[src/rtl/local_velocity.sv]
// World-to-body velocity rotation using an iterative CORDIC, one micro-rotation per clock.
// Build option: define LOCAL_VELOCITY_SAT_EN to clamp scaled outputs instead of wrapping.
module local_velocity #(
   parameter int N_WIDTH    = 32,
   parameter int Q_WIDTH    = 15,
   parameter int ITERATIONS = 16
) (
   input  logic               LOCAL_VELOCITY_CLOCK_50,
   input  logic               LOCAL_VELOCITY_RESET_InLow,
   input  logic               LOCAL_VELOCITY_READY_In,
   input  logic [N_WIDTH-1:0] LOCAL_VELOCITY_VX_GLOBAL_InBus,
   input  logic [N_WIDTH-1:0] LOCAL_VELOCITY_VY_GLOBAL_InBus,
   input  logic [N_WIDTH-1:0] LOCAL_VELOCITY_WZ_GLOBAL_InBus,
   input  logic [N_WIDTH-1:0] LOCAL_VELOCITY_THETA_InBus,
   output logic               LOCAL_VELOCITY_BUSY_Out,
   output logic               LOCAL_VELOCITY_DONE_Out,
   output logic [N_WIDTH-1:0] LOCAL_VELOCITY_VX_LOCAL_OutBus,
   output logic [N_WIDTH-1:0] LOCAL_VELOCITY_VY_LOCAL_OutBus,
   output logic [N_WIDTH-1:0] LOCAL_VELOCITY_WZ_LOCAL_OutBus
);

   localparam int XW  = N_WIDTH + 2;
   localparam int PW  = XW + Q_WIDTH + 2;
   localparam int ITW = $clog2(ITERATIONS + 1);

   localparam logic signed [XW-1:0] DEG90  = XW'(90 * (2 ** Q_WIDTH));
   localparam logic signed [XW-1:0] DEG180 = XW'(180 * (2 ** Q_WIDTH));
   localparam logic signed [XW-1:0] DEG360 = XW'(360 * (2 ** Q_WIDTH));

   localparam int K_INT = $rtoi(0.607253 * (2.0 ** Q_WIDTH) + 0.5);
   localparam logic signed [PW-1:0] K = PW'(K_INT);

`ifdef LOCAL_VELOCITY_SAT_EN
   localparam logic signed [PW-1:0] MAXV = PW'($signed({1'b0, {(N_WIDTH-1){1'b1}}}));
   localparam logic signed [PW-1:0] MINV = PW'($signed({1'b1, {(N_WIDTH-1){1'b0}}}));
`endif

   // atan(2^-i) in degrees, Q_WIDTH fraction; Taylor series converges fast for i >= 1
   function automatic int atanDeg(input int i);
      real t, x2, term, sum, den;
      if (i == 0) return 45 * (2 ** Q_WIDTH);
      t = 1.0;
      for (int k = 0; k < i; k++) t = t / 2.0;
      x2   = t * t;
      term = t;
      sum  = 0.0;
      den  = 1.0;
      for (int k = 0; k < 40; k++) begin
         sum  = (k % 2 == 0) ? sum + term / den : sum - term / den;
         term = term * x2;
         den  = den + 2.0;
      end
      return $rtoi(sum * 180.0 / 3.14159265358979 * (2.0 ** Q_WIDTH) + 0.5);
   endfunction

   function automatic logic [N_WIDTH-1:0] fitOut(input logic signed [PW-1:0] v);
`ifdef LOCAL_VELOCITY_SAT_EN
      if (v > MAXV) return {1'b0, {(N_WIDTH-1){1'b1}}};
      if (v < MINV) return {1'b1, {(N_WIDTH-1){1'b0}}};
`endif
      return v[N_WIDTH-1:0];
   endfunction

   logic signed [XW-1:0] atanTable [2**ITW];
   for (genvar g = 0; g < 2**ITW; g++) begin : genAtan
      localparam int A = (g < ITERATIONS) ? atanDeg(g) : 0;
      assign atanTable[g] = XW'(A);
   end

   typedef enum logic [1:0] {StIdle, StReduce, StRotate, StScale} state_e;

   state_e               stateQ, stateD;
   logic signed [XW-1:0] xQ, xD, yQ, yD, zQ, zD;
   logic [ITW-1:0]       iterQ, iterD;
   logic [N_WIDTH-1:0]   wzQ, wzD;
   logic [N_WIDTH-1:0]   vxOutQ, vxOutD, vyOutQ, vyOutD, wzOutQ, wzOutD;
   logic                 doneQ, doneD;
   logic signed [XW-1:0] zr, xs, ys;

   always_ff @(posedge LOCAL_VELOCITY_CLOCK_50 or negedge LOCAL_VELOCITY_RESET_InLow) begin
      if (!LOCAL_VELOCITY_RESET_InLow) begin
         stateQ <= StIdle;
         xQ     <= '0;
         yQ     <= '0;
         zQ     <= '0;
         iterQ  <= '0;
         wzQ    <= '0;
         vxOutQ <= '0;
         vyOutQ <= '0;
         wzOutQ <= '0;
         doneQ  <= 1'b0;
      end else begin
         stateQ <= stateD;
         xQ     <= xD;
         yQ     <= yD;
         zQ     <= zD;
         iterQ  <= iterD;
         wzQ    <= wzD;
         vxOutQ <= vxOutD;
         vyOutQ <= vyOutD;
         wzOutQ <= wzOutD;
         doneQ  <= doneD;
      end
   end

   always_comb begin
      stateD = stateQ;
      xD     = xQ;
      yD     = yQ;
      zD     = zQ;
      iterD  = iterQ;
      wzD    = wzQ;
      vxOutD = vxOutQ;
      vyOutD = vyOutQ;
      wzOutD = wzOutQ;
      doneD  = 1'b0;
      zr     = '0;
      xs     = '0;
      ys     = '0;
      unique case (stateQ)
         StIdle: begin
            if (LOCAL_VELOCITY_READY_In) begin
               xD     = XW'($signed(LOCAL_VELOCITY_VX_GLOBAL_InBus));
               yD     = XW'($signed(LOCAL_VELOCITY_VY_GLOBAL_InBus));
               zD     = XW'($signed(LOCAL_VELOCITY_THETA_InBus));
               wzD    = LOCAL_VELOCITY_WZ_GLOBAL_InBus;
               stateD = StReduce;
            end
         end
         StReduce: begin
            // Bring -theta into [-90, 90]; a half-turn is folded in by negating x and y
            zr = -zQ;
            if (zr >= DEG180) zr = zr - DEG360;
            else if (zr < -DEG180) zr = zr + DEG360;
            if (zr > DEG90) begin
               xD = -xQ;
               yD = -yQ;
               zr = zr - DEG180;
            end else if (zr < -DEG90) begin
               xD = -xQ;
               yD = -yQ;
               zr = zr + DEG180;
            end
            zD     = zr;
            iterD  = '0;
            stateD = StRotate;
         end
         StRotate: begin
            xs = xQ >>> iterQ;
            ys = yQ >>> iterQ;
            if (!zQ[XW-1]) begin
               xD = xQ - ys;
               yD = yQ + xs;
               zD = zQ - atanTable[iterQ];
            end else begin
               xD = xQ + ys;
               yD = yQ - xs;
               zD = zQ + atanTable[iterQ];
            end
            iterD = iterQ + 1'b1;
            if (iterQ == ITW'(ITERATIONS - 1)) stateD = StScale;
         end
         StScale: begin
            vxOutD = fitOut((PW'(xQ) * K) >>> Q_WIDTH);
            vyOutD = fitOut((PW'(yQ) * K) >>> Q_WIDTH);
            wzOutD = wzQ;
            doneD  = 1'b1;
            stateD = StIdle;
         end
         default: stateD = StIdle;
      endcase
   end

   assign LOCAL_VELOCITY_BUSY_Out        = (stateQ != StIdle);
   assign LOCAL_VELOCITY_DONE_Out        = doneQ;
   assign LOCAL_VELOCITY_VX_LOCAL_OutBus = vxOutQ;
   assign LOCAL_VELOCITY_VY_LOCAL_OutBus = vyOutQ;
   assign LOCAL_VELOCITY_WZ_LOCAL_OutBus = wzOutQ;

endmodule

[config.mk]
export PLATFORM = ihp-sg13g2
export DESIGN_NAME = local_velocity
export DESIGN_NICKNAME = d
export VERILOG_FILES = /design/src/rtl/local_velocity.sv
export SDC_FILE = /design/constraint.sdc
export NUM_CORES = 2
export LEC_CHECK = 0
export ABC_AREA = 1
export BUFFER_PORTS_ARGS = -buffer_cell sg13g2_buf_2
export CAP_MARGIN = 15
export CELL_PAD_IN_SITES_DETAIL_PLACEMENT = 1
export CELL_PAD_IN_SITES_GLOBAL_PLACEMENT = 1
export CORE_MARGIN = 20
export CORE_UTILIZATION = 33
export CTS_CLUSTER_SIZE = 5
export DETAILED_ROUTE_END_ITERATION = 8
export GPL_TIMING_DRIVEN = 0
export PLACE_DENSITY_LB_ADDON = 0.15
export RECOVER_POWER = 50
export REMOVE_ABC_BUFFERS = 1
export SLEW_MARGIN = 15
export SYNTH_ARGS = -nofsm -noshare
export SYNTH_HDL_FRONTEND = slang
export SYNTH_SLANG_ARGS = --single-unit
[constraint.sdc]
create_clock -name LOCAL_VELOCITY_CLOCK_50 -period 5.82 [get_ports LOCAL_VELOCITY_CLOCK_50]
set_clock_uncertainty 0.15 [all_clocks]
set_input_delay 0.873 -clock LOCAL_VELOCITY_CLOCK_50 [delete_from_list [all_inputs] [get_ports LOCAL_VELOCITY_CLOCK_50]]
set_output_delay 0.873 -clock LOCAL_VELOCITY_CLOCK_50 [all_outputs]
set_load 0.02 [all_outputs]
[ihp-sg13g2_excerpts/config.mk]
# Excerpt of ihp-sg13g2/config.mk
# The design's config.mk overrides what is set with ?=.
export DONT_USE_CELLS += \
sg13g2_lgcp_1 \
sg13g2_sighold \
sg13g2_slgcp_1 \
sg13g2_dfrbp_2
export CORE_MARGIN ?= 17.5
export PLACE_DENSITY ?= 0.65
export MIN_ROUTING_LAYER    ?= Metal2
export MAX_ROUTING_LAYER    ?= Metal5
[ihp-sg13g2_excerpts/tech.lef]
# Excerpt of ihp-sg13g2/lef/sg13g2_tech.lef
LAYER Metal2
  TYPE ROUTING ;
  DIRECTION VERTICAL ;
  PITCH 0.48 ;
  WIDTH 0.20 ;
END Metal2
LAYER Metal3
  TYPE ROUTING ;
  DIRECTION HORIZONTAL ;
  PITCH 0.42 ;
  WIDTH 0.20 ;
END Metal3
LAYER Metal4
  TYPE ROUTING ;
  DIRECTION VERTICAL ;
  PITCH 0.48 ;
  WIDTH 0.20 ;
END Metal4
LAYER Metal5
  TYPE ROUTING ;
  DIRECTION HORIZONTAL ;
  PITCH 0.42 ;
  WIDTH 0.20 ;
END Metal5
# Excerpt of ihp-sg13g2/lef/sg13g2_stdcell.lef
SITE CoreSite
  CLASS CORE ;
  SIZE 0.48 BY 3.78 ;
END CoreSite
[ihp-sg13g2_excerpts/setRC.tcl]
# Excerpt of ihp-sg13g2/setRC.tcl
# Resistance in kohm and capacitance in pF, per um of wire. Final timing uses extracted values instead.
set_layer_rc -layer Metal2 -resistance 2.53519E-03 -capacitance 1.69121E-04
set_layer_rc -layer Metal3 -resistance 1.54329E-03 -capacitance 1.82832E-04
set_layer_rc -layer Metal4 -resistance 6.31424E-04 -capacitance 1.66454E-04
set_layer_rc -layer Metal5 -resistance 6.84051E-04 -capacitance 8.57431E-05
set_wire_rc -signal -resistance 2.07259E-03 -capacitance 1.73072E-04
set_wire_rc -clock -resistance 2.48603E-03 -capacitance 1.44812E-04
[ihp-sg13g2_excerpts/cells.lib]
/* Parts of the Liberty data used for synthesis and timing (excerpt, values as in the source). It
   holds, for a selection of cell families, the type with the most total area after synthesis. It
   also covers part of the worst setup path after layout. Delay tables are given for some arcs of
   that path, cut to the rows and columns near its slews and loads. Other cells, attributes and
   tables are omitted. */
/* ihp-sg13g2/lib/sg13g2_stdcell_typ_1p20V_25C.lib */
library (sg13g2_stdcell_typ_1p20V_25C) {
  delay_model : table_lookup;
  capacitive_load_unit (1,pf);
  leakage_power_unit : "1pW";
  time_unit : "1ns";
  voltage_unit : "1V";
  nom_temperature : 25;
  nom_voltage : 1.2;
  operating_conditions (sg13g2_stdcell_typ_1p20V_25C) {
    process : 1;
    temperature : 25;
    voltage : 1.2;
  }
  lu_table_template (TIMING_DELAY_7x7ds1) {
    variable_1 : input_net_transition;
    variable_2 : total_output_net_capacitance;
  }
  cell (sg13g2_buf_2) {
    area : 9.072;
    pin (X) {
      direction : "output";
      function : "A";
      max_capacitance : 0.6;
      timing () {
        related_pin : "A";
        timing_sense : positive_unate;
        timing_type : combinational;
        cell_fall (TIMING_DELAY_7x7ds1) {
          index_1 ("0.0186, 0.0966, 0.174");
          index_2 ("0.0468, 0.078");
          values ( \
            "0.122568, 0.157706", \
            "0.160149, 0.195372", \
            "0.185907, 0.221283" \
          );
        }
      }
    }
    pin (A) {
      direction : "input";
      capacitance : 0.00261926;
    }
  }
  cell (sg13g2_dfrbpq_1) {
    area : 48.9888;
    cell_leakage_power : 510.516;
    pin (Q) {
      direction : "output";
      function : "IQ";
      max_capacitance : 0.3;
    }
    pin (CLK) {
      direction : "input";
      capacitance : 0.00276968;
    }
    pin (D) {
      direction : "input";
      capacitance : 0.00141962;
    }
    pin (RESET_B) {
      direction : "input";
      capacitance : 0.00508666;
    }
    ff (IQ,IQN) {
      clear : "RESET_B'";
      clocked_on : "CLK";
      next_state : "D";
    }
  }
  cell (sg13g2_dfrbpq_2) {
    area : 50.8032;
    pin (Q) {
      direction : "output";
      function : "IQ";
      max_capacitance : 0.6;
      timing () {
        related_pin : "CLK";
        timing_sense : non_unate;
        timing_type : rising_edge;
        cell_fall (TIMING_DELAY_7x7ds1) {
          index_1 ("0.0186, 0.0966");
          index_2 ("0.001, 0.0468, 0.078");
          values ( \
            "0.166796, 0.229169, 0.264228", \
            "0.204373, 0.266674, 0.301771" \
          );
        }
      }
    }
    pin (CLK) {
      direction : "input";
      capacitance : 0.00277906;
    }
    pin (D) {
      direction : "input";
      capacitance : 0.00142328;
    }
    pin (RESET_B) {
      direction : "input";
      capacitance : 0.00513072;
    }
    ff (IQ,IQN) {
      clear : "RESET_B'";
      clocked_on : "CLK";
      next_state : "D";
    }
  }
  cell (sg13g2_inv_4) {
    area : 10.8864;
    pin (Y) {
      direction : "output";
      function : "!(A)";
      max_capacitance : 1.2;
      timing () {
        related_pin : "A";
        timing_sense : negative_unate;
        timing_type : combinational;
        cell_fall (TIMING_DELAY_7x7ds1) {
          index_1 ("0.0186, 0.0966");
          index_2 ("0.001, 0.0936, 0.156");
          values ( \
            "0.0162646, 0.0721143, 0.106943", \
            "0.0319803, 0.117677, 0.155566" \
          );
        }
      }
    }
    pin (A) {
      direction : "input";
      capacitance : 0.0112211;
    }
  }
  cell (sg13g2_nand2_1) {
    area : 7.2576;
    cell_leakage_power : 81.2456;
    pin (Y) {
      direction : "output";
      function : "!(A*B)";
      max_capacitance : 0.3;
    }
    pin (A) {
      direction : "input";
      capacitance : 0.00288593;
    }
    pin (B) {
      direction : "input";
      capacitance : 0.00297812;
    }
  }
  cell (sg13g2_nand3_1) {
    area : 9.072;
    pin (Y) {
      direction : "output";
      function : "!(A*B*C)";
      max_capacitance : 0.3;
      timing () {
        related_pin : "B";
        timing_sense : negative_unate;
        timing_type : combinational;
        cell_fall (TIMING_DELAY_7x7ds1) {
          index_1 ("0.0186, 0.0966");
          index_2 ("0.001, 0.0234");
          values ( \
            "0.0533148, 0.188643", \
            "0.0793009, 0.223065" \
          );
        }
      }
    }
    pin (A) {
      direction : "input";
      capacitance : 0.00287977;
    }
    pin (B) {
      direction : "input";
      capacitance : 0.00300949;
    }
    pin (C) {
      direction : "input";
      capacitance : 0.00297917;
    }
  }
  cell (sg13g2_nor2_1) {
    area : 7.2576;
    cell_leakage_power : 82.9235;
    pin (Y) {
      direction : "output";
      function : "!(A+B)";
      max_capacitance : 0.3;
    }
    pin (A) {
      direction : "input";
      capacitance : 0.00304068;
    }
    pin (B) {
      direction : "input";
      capacitance : 0.00291906;
    }
  }
  cell (sg13g2_nor2_2) {
    area : 10.8864;
    pin (Y) {
      direction : "output";
      function : "!(A+B)";
      max_capacitance : 0.3;
      timing () {
        related_pin : "B";
        timing_sense : negative_unate;
        timing_type : combinational;
        cell_rise (TIMING_DELAY_7x7ds1) {
          index_1 ("0.0966, 0.174");
          index_2 ("0.001, 0.0234");
          values ( \
            "0.0515849, 0.133242", \
            "0.062146, 0.161613" \
          );
        }
      }
    }
    pin (A) {
      direction : "input";
      capacitance : 0.00580332;
    }
    pin (B) {
      direction : "input";
      capacitance : 0.00560432;
    }
  }
  cell (sg13g2_xnor2_1) {
    area : 14.5152;
    cell_leakage_power : 194.767;
    pin (Y) {
      direction : "output";
      function : "!(A^B)";
      max_capacitance : 0.3;
    }
    pin (A) {
      direction : "input";
      capacitance : 0.00562179;
    }
    pin (B) {
      direction : "input";
      capacitance : 0.00508831;
    }
  }
}
==> Cells and area after synthesis, for the excerpt's cell types <==
{ "synth_cells_by_type": {"columns": ["lib_cell", "n", "area_um2"], "rows": [
  ["dfrbpq_1", 238, 11659.3],
  ["xnor2_1", 641, 9304.2],
  ["nand2_1", 1233, 8948.6],
  ["nor2_1", 998, 7243.1],
  ["nand3_1", 358, 3247.8],
  ["nor2_2", 38, 413.7],
  ["buf_2", 44, 399.2],
  ["inv_4", 7, 76.2],
  ["types not in the excerpt (30)", 3993, 38228.6],
  ["all cells", 7550, 79520.7]
]} }

==> Slew, load and delay along the final worst setup path <==
With extracted wires. A load is pins plus wire; the timer also models wire resistance, so a delay can differ from the table's value at that load.
{ "layout_launch": {"path_kind": "reg2reg", "launch_clk_at_ns": 0.3028} }
{ "layout_path_arcs": {"columns": ["lib_cell", "arc", "edges", "wire_delay_in_ns", "input_transition_ns", "load_pF", "cell_delay_ns", "out_arrival_ns"], "rows": [
  ["dfrbpq_2", "CLK -> Q", "rise -> fall", 0.0000, 0.0222, 0.0316, 0.2101, 0.5128],
  ["nor3_2", "B -> Y", "fall -> rise", 0.0002, 0.0609, 0.0121, 0.1283, 0.6413],
  ["nand3_1", "A -> Y", "rise -> fall", 0.0001, 0.1135, 0.0123, 0.1494, 0.7908],
  ["nor2_2", "B -> Y", "fall -> rise", 0.0002, 0.1313, 0.0201, 0.1325, 0.9235],
  ["nand3_1", "C -> Y", "rise -> fall", 0.0004, 0.1150, 0.0104, 0.1470, 1.0709],
  ["nor2_2", "A -> Y", "fall -> rise", 0.0001, 0.1106, 0.0142, 0.1097, 1.1806],
  ["nand3_1", "C -> Y", "rise -> fall", 0.0002, 0.0807, 0.0147, 0.1632, 1.3441],
  ["nor2_2", "A -> Y", "fall -> rise", 0.0003, 0.1429, 0.0141, 0.1174, 1.4617],
  ["nand3_1", "A -> Y", "rise -> fall", 0.0003, 0.0847, 0.0104, 0.1265, 1.5885],
  ["nor2_2", "A -> Y", "fall -> rise", 0.0001, 0.1125, 0.0164, 0.1177, 1.7063],
  ["nand3_1", "B -> Y", "rise -> fall", 0.0002, 0.0896, 0.0124, 0.1498, 1.8563],
  ["nor2_2", "A -> Y", "fall -> rise", 0.0001, 0.1259, 0.0193, 0.1312, 1.9877],
  ["(+23 left out)", null, null, null, null, null, null, null],
  ["nand4_1", "B -> Y", "rise -> fall", 0.0000, 0.1355, 0.0066, 0.1538, 4.3744],
  ["nand2_2", "A -> Y", "fall -> rise", 0.0001, 0.1311, 0.0299, 0.1063, 4.4808],
  ["inv_4", "A -> Y", "rise -> fall", 0.0009, 0.0913, 0.0056, 0.0351, 4.5167],
  ["buf_2", "A -> X", "fall -> fall", 0.0000, 0.0227, 0.0513, 0.1288, 4.6456],
  ["nor2_2", "A -> Y", "fall -> rise", 0.0003, 0.0875, 0.0133, 0.1001, 4.7460],
  ["nand2_1", "A -> Y", "rise -> fall", 0.0001, 0.0748, 0.0067, 0.0740, 4.8201],
  ["nand2_2", "A -> Y", "fall -> rise", 0.0000, 0.0704, 0.0358, 0.0944, 4.9145],
  ["buf_8", "A -> X", "rise -> rise", 0.0017, 0.1226, 0.0459, 0.1191, 5.0354],
  ["buf_1", "A -> X", "rise -> rise", 0.0005, 0.0389, 0.0459, 0.1856, 5.2214],
  ["buf_1", "A -> X", "rise -> rise", 0.0031, 0.1922, 0.0389, 0.2176, 5.4422],
  ["nor2_1", "B -> Y", "rise -> fall", 0.0003, 0.1642, 0.0040, 0.0661, 5.5086],
  ["a21oi_1", "B1 -> Y", "fall -> rise", 0.0000, 0.0451, 0.0024, 0.0622, 5.5708]
]} }
{ "layout_capture": {"arrival_time_ns": 5.5708, "t_required_ns": 5.8574, "path_slack_ns": 0.2866} }

==> flow_summary_export.csv <==
group,metric,value,unit
outcome,status,"completed",
setup_path,timing.rr.start,"zQ[0]$_DFFE_PN0P_",
cts,cts_buffers,57,
drt,postRouteAntennaNets,0,
yosys,ys_seq_area_share,14.7,%
cts,htreeDepth,3,
setup_path,rrSetupSlack,0.29,ns
cts,clkSinkCount,238,
cts,clk_latency,0.33,ns
sta,slew_headroom,76.5,%
place,hpwl,206000,um
sta,period_share,95.1,%
yosys,syn_area,79500,um^2
die,start_util,33.2,%
yosys,synth_compound_gate_area_share,18.5,%
cts,cts_tree,"done",
yosys,synth_area_leaders,"dfrbpq_1, xnor2_1, nand2_1, xor2_1, nor2_1",
sta,hold_viol_final,0,
setup_path,cpMostUsedCell,"nor2_2",
die,fp.dieH,531,um
sta,worst_pin_slew,0.590,ns
yosys,synthMuxAreaShare,1.48,%
setup_path,critical_path_required,5.86,ns
drt,dr.pass1.iters,7,
setup_path,path_max_fanout,8,
yosys,synth_xor_area_share,20.9,%
sta,fmax,181,MHz
worst_hold_path,hold_path_class,"reg2reg",
grt,grt_pass1_wl,358000,um
sta,fanout_violations,0,
grt,grt_overflow_total,0,
drt,drc,0,
setup_path,cp_slowest_stage_delay,0.24,ns
cells_and_area,fin_nets,8118,
worst_hold_path,min_from,"LOCAL_VELOCITY_WZ_LOCAL_OutBus[31]$_DFFE_PN0P_",
cells_and_area,fillers,19000,
yosys,avgSynthCellArea,10.5,um^2
die,die_area,282000,um^2
yosys,yosysMostFrequentCell,"nand2_1",
place,post-place-ws,-1.24,ns
cells_and_area,drive_above_1_share,4.98,%
setup_path,cp_top_family,"simple AND/OR/NAND/NOR gates",
grt,grt_pass1_vias,50400,
yosys,synth_top_flop_cell,"dfrbpq_1",
cells_and_area,post-route-util,35.3,%
drt,drt-initial-drc-count,2066,
die,dieWidth,531,um
run,max_cap_violations,0,
yosys,yosys.area_share.simple,33.1,%
grt,grt_antenna_before_repair,2,
setup_path,setup.worst_path.start_class,"flop",
sta,post-route-min-period,5.53,ns
drt,vias,48100,
setup_path,slowest_stage,"xnor2_1",
yosys,synth_comb_area_leader,"simple AND/OR/NAND/NOR gates",
setup_path,startpoint,"zQ[0]$_DFFE_PN0P_",
grt,grt_max_degree,9,
setup_path,critPathKind,"reg2reg",
sta,setup_ws,0.287,ns
cells_and_area,area.growth.synth_to_final,6.22,%
yosys,ys_top_cells_by_count,"nand2_1, nor2_1, inv_1",
drt,wl_per_cell,30.1,um
worst_hold_path,min_delay_path_depth,2,
setup_path,arrival,5.57,ns
place,gp_congestion,0.489,
yosys,netlist_instances,7550,
grt,track_usage,10.7,%
sta,drv_slew,0,
yosys,synth-warning-count,1,
place,portBuffers,228,
cts,path_clk_slew,0.02,ns
setup_path,reg2regPathDepth,46,
setup_path,rr_endpoint,"xQ[18]$_DFFE_PN0P_",
die,fp-row-count,129,
drt,wl,240000,um
yosys,netlist.area_leader.share,14.7,%
die,core_area,239000,um^2
die,ios,229,
setup_path,crit_buf_inv,11,
cts,ctsHoldBuffers,0,
sta,tns,0,ns
yosys,synthDistinctLibCells,38,
yosys,yosysTopAreaCell,"dfrbpq_1",
yosys,yosys_register_bits,238,
die,nWellTaps,0,
cts,root_buffer,"buf_16",
drt,via_per_inst,6.02,
cts,clk_path_buf_depth,3,
worst_hold_path,hold_end,"LOCAL_VELOCITY_WZ_LOCAL_OutBus[31]$_DFFE_PN0P_",
setup_path,critPathCaptureType,"flop",
sta,setup_viol,0,
cells_and_area,n_antenna_cell,0,
[cell families after synthesis]
family / after synthesis
buffers and inverters: 1315
muxes: 65
AOI/OAI and AO/OA: 1486
and+or+nand+nor: 3301
DFF: 238
xor gates and xnor gates: 1145
[worst min-delay path, delay by kind of cell (launching register included)]
| kind | cells | cell delay [ns] |
|---|---|---|
| simple gates | 1 | 0.04 |
| compound gates | 1 | 0.04 |
| flops | 1 | 0.17 |
[how the worst max path moves through the flow]
stage | to | slack, ns | cells past startpoint
after floorplan | yQ[32]$_DFFE_PN0P_ | -0.55 | 47
after global routing | zQ[32]$_DFFE_PN0P_ | -0.11 | 54
final | xQ[18]$_DFFE_PN0P_ | 0.29 | 46
after CTS | xQ[27]$_DFFE_PN0P_ | 0.002 | 50
after detailed placement | xQ[24]$_DFFE_PN0P_ | -1.24 | 52
after global placement | yQ[32]$_DFFE_PN0P_ | -3.87 | 39
[layout by cell type, fill, tap and decap left out, drive strengths merged]
cell type | Yosys | final
nor2 | 1036 | 1036
a221oi | 54 | 54
and2 | 159 | 159
inv | 930 | 931
dfrbpq | 238 | 238
and3 | 6 | 6
nor4 | 7 | 7
nor3 | 30 | 30
a22oi | 118 | 118
and4 | 1 | 1
nor2b | 174 | 174
mux2 | 65 | 65
o21ai | 431 | 431
nand4 | 20 | 20
nand3 | 358 | 358
nand2b | 185 | 185
buf | 384 | 820
or2 | 12 | 12
nand2 | 1257 | 1257
xor2 | 504 | 504
a21oi | 688 | 688
a21o | 195 | 195
xnor2 | 641 | 641
nand3b | 56 | 56
[flip-flops by register name, indices dropped and copies added, names as in the netlist]
signal,flops
zQ,34
xQ,34
LOCAL_VELOCITY_DONE_Out,1
LOCAL_VELOCITY_WZ_LOCAL_OutBus,32
LOCAL_VELOCITY_VX_LOCAL_OutBus,32
yQ,34
iterQ,5
LOCAL_VELOCITY_VY_LOCAL_OutBus,32
wzQ,32
stateQ,2
[repair_timing]
| item | in CTS | in global routing |
|---|---|---|
| resized for setup | 26 | 103 |
| pin swaps | 13 | 37 |
| setup buffers | 23 | 64 |
| endpoints found under the setup margin | 72 | 81 |
[metrics by stage]
step	instance area [um^2]	hold slack (ns)	std cells
2_1_floorplan	75600	0.121	7165
4_1_cts	83800	0.142	7927
3_5_place_dp	81000	0.134	7848
6_report	84500	0.138	7986
5_1_grt	84500	0.165	7986
3_3_place_gp	77700	0.128	7393
[final cells by class]
| type | count | area, um^2 | area share [%] |
|---|---|---|---|
| multi-input cells | 5997 | 59000 | 69.8 |
| flip-flops and latches | 238 | 11700 | 13.8 |
| repair buffers | 763 | 6060 | 7.18 |
| inverters | 930 | 5180 | 6.13 |
| clock buffers | 57 | 2590 | 3.06 |
| clock inverters | 1 | 7.26 | 0.00859 |
[per-layer routing]
metal | up-vias | track usage, % | wire (um)
Metal5 | - | 0 | 262
Metal3 | 678 | 19.3 | 117000
Metal4 | 24 | 0.132 | 5120
Metal1 | 24900 | - | -
Metal2 | 22400 | 23.9 | 118000
Power is not shown: default switching activity piles up to over one toggle a cycle in this logic, so the estimate is an artifact.
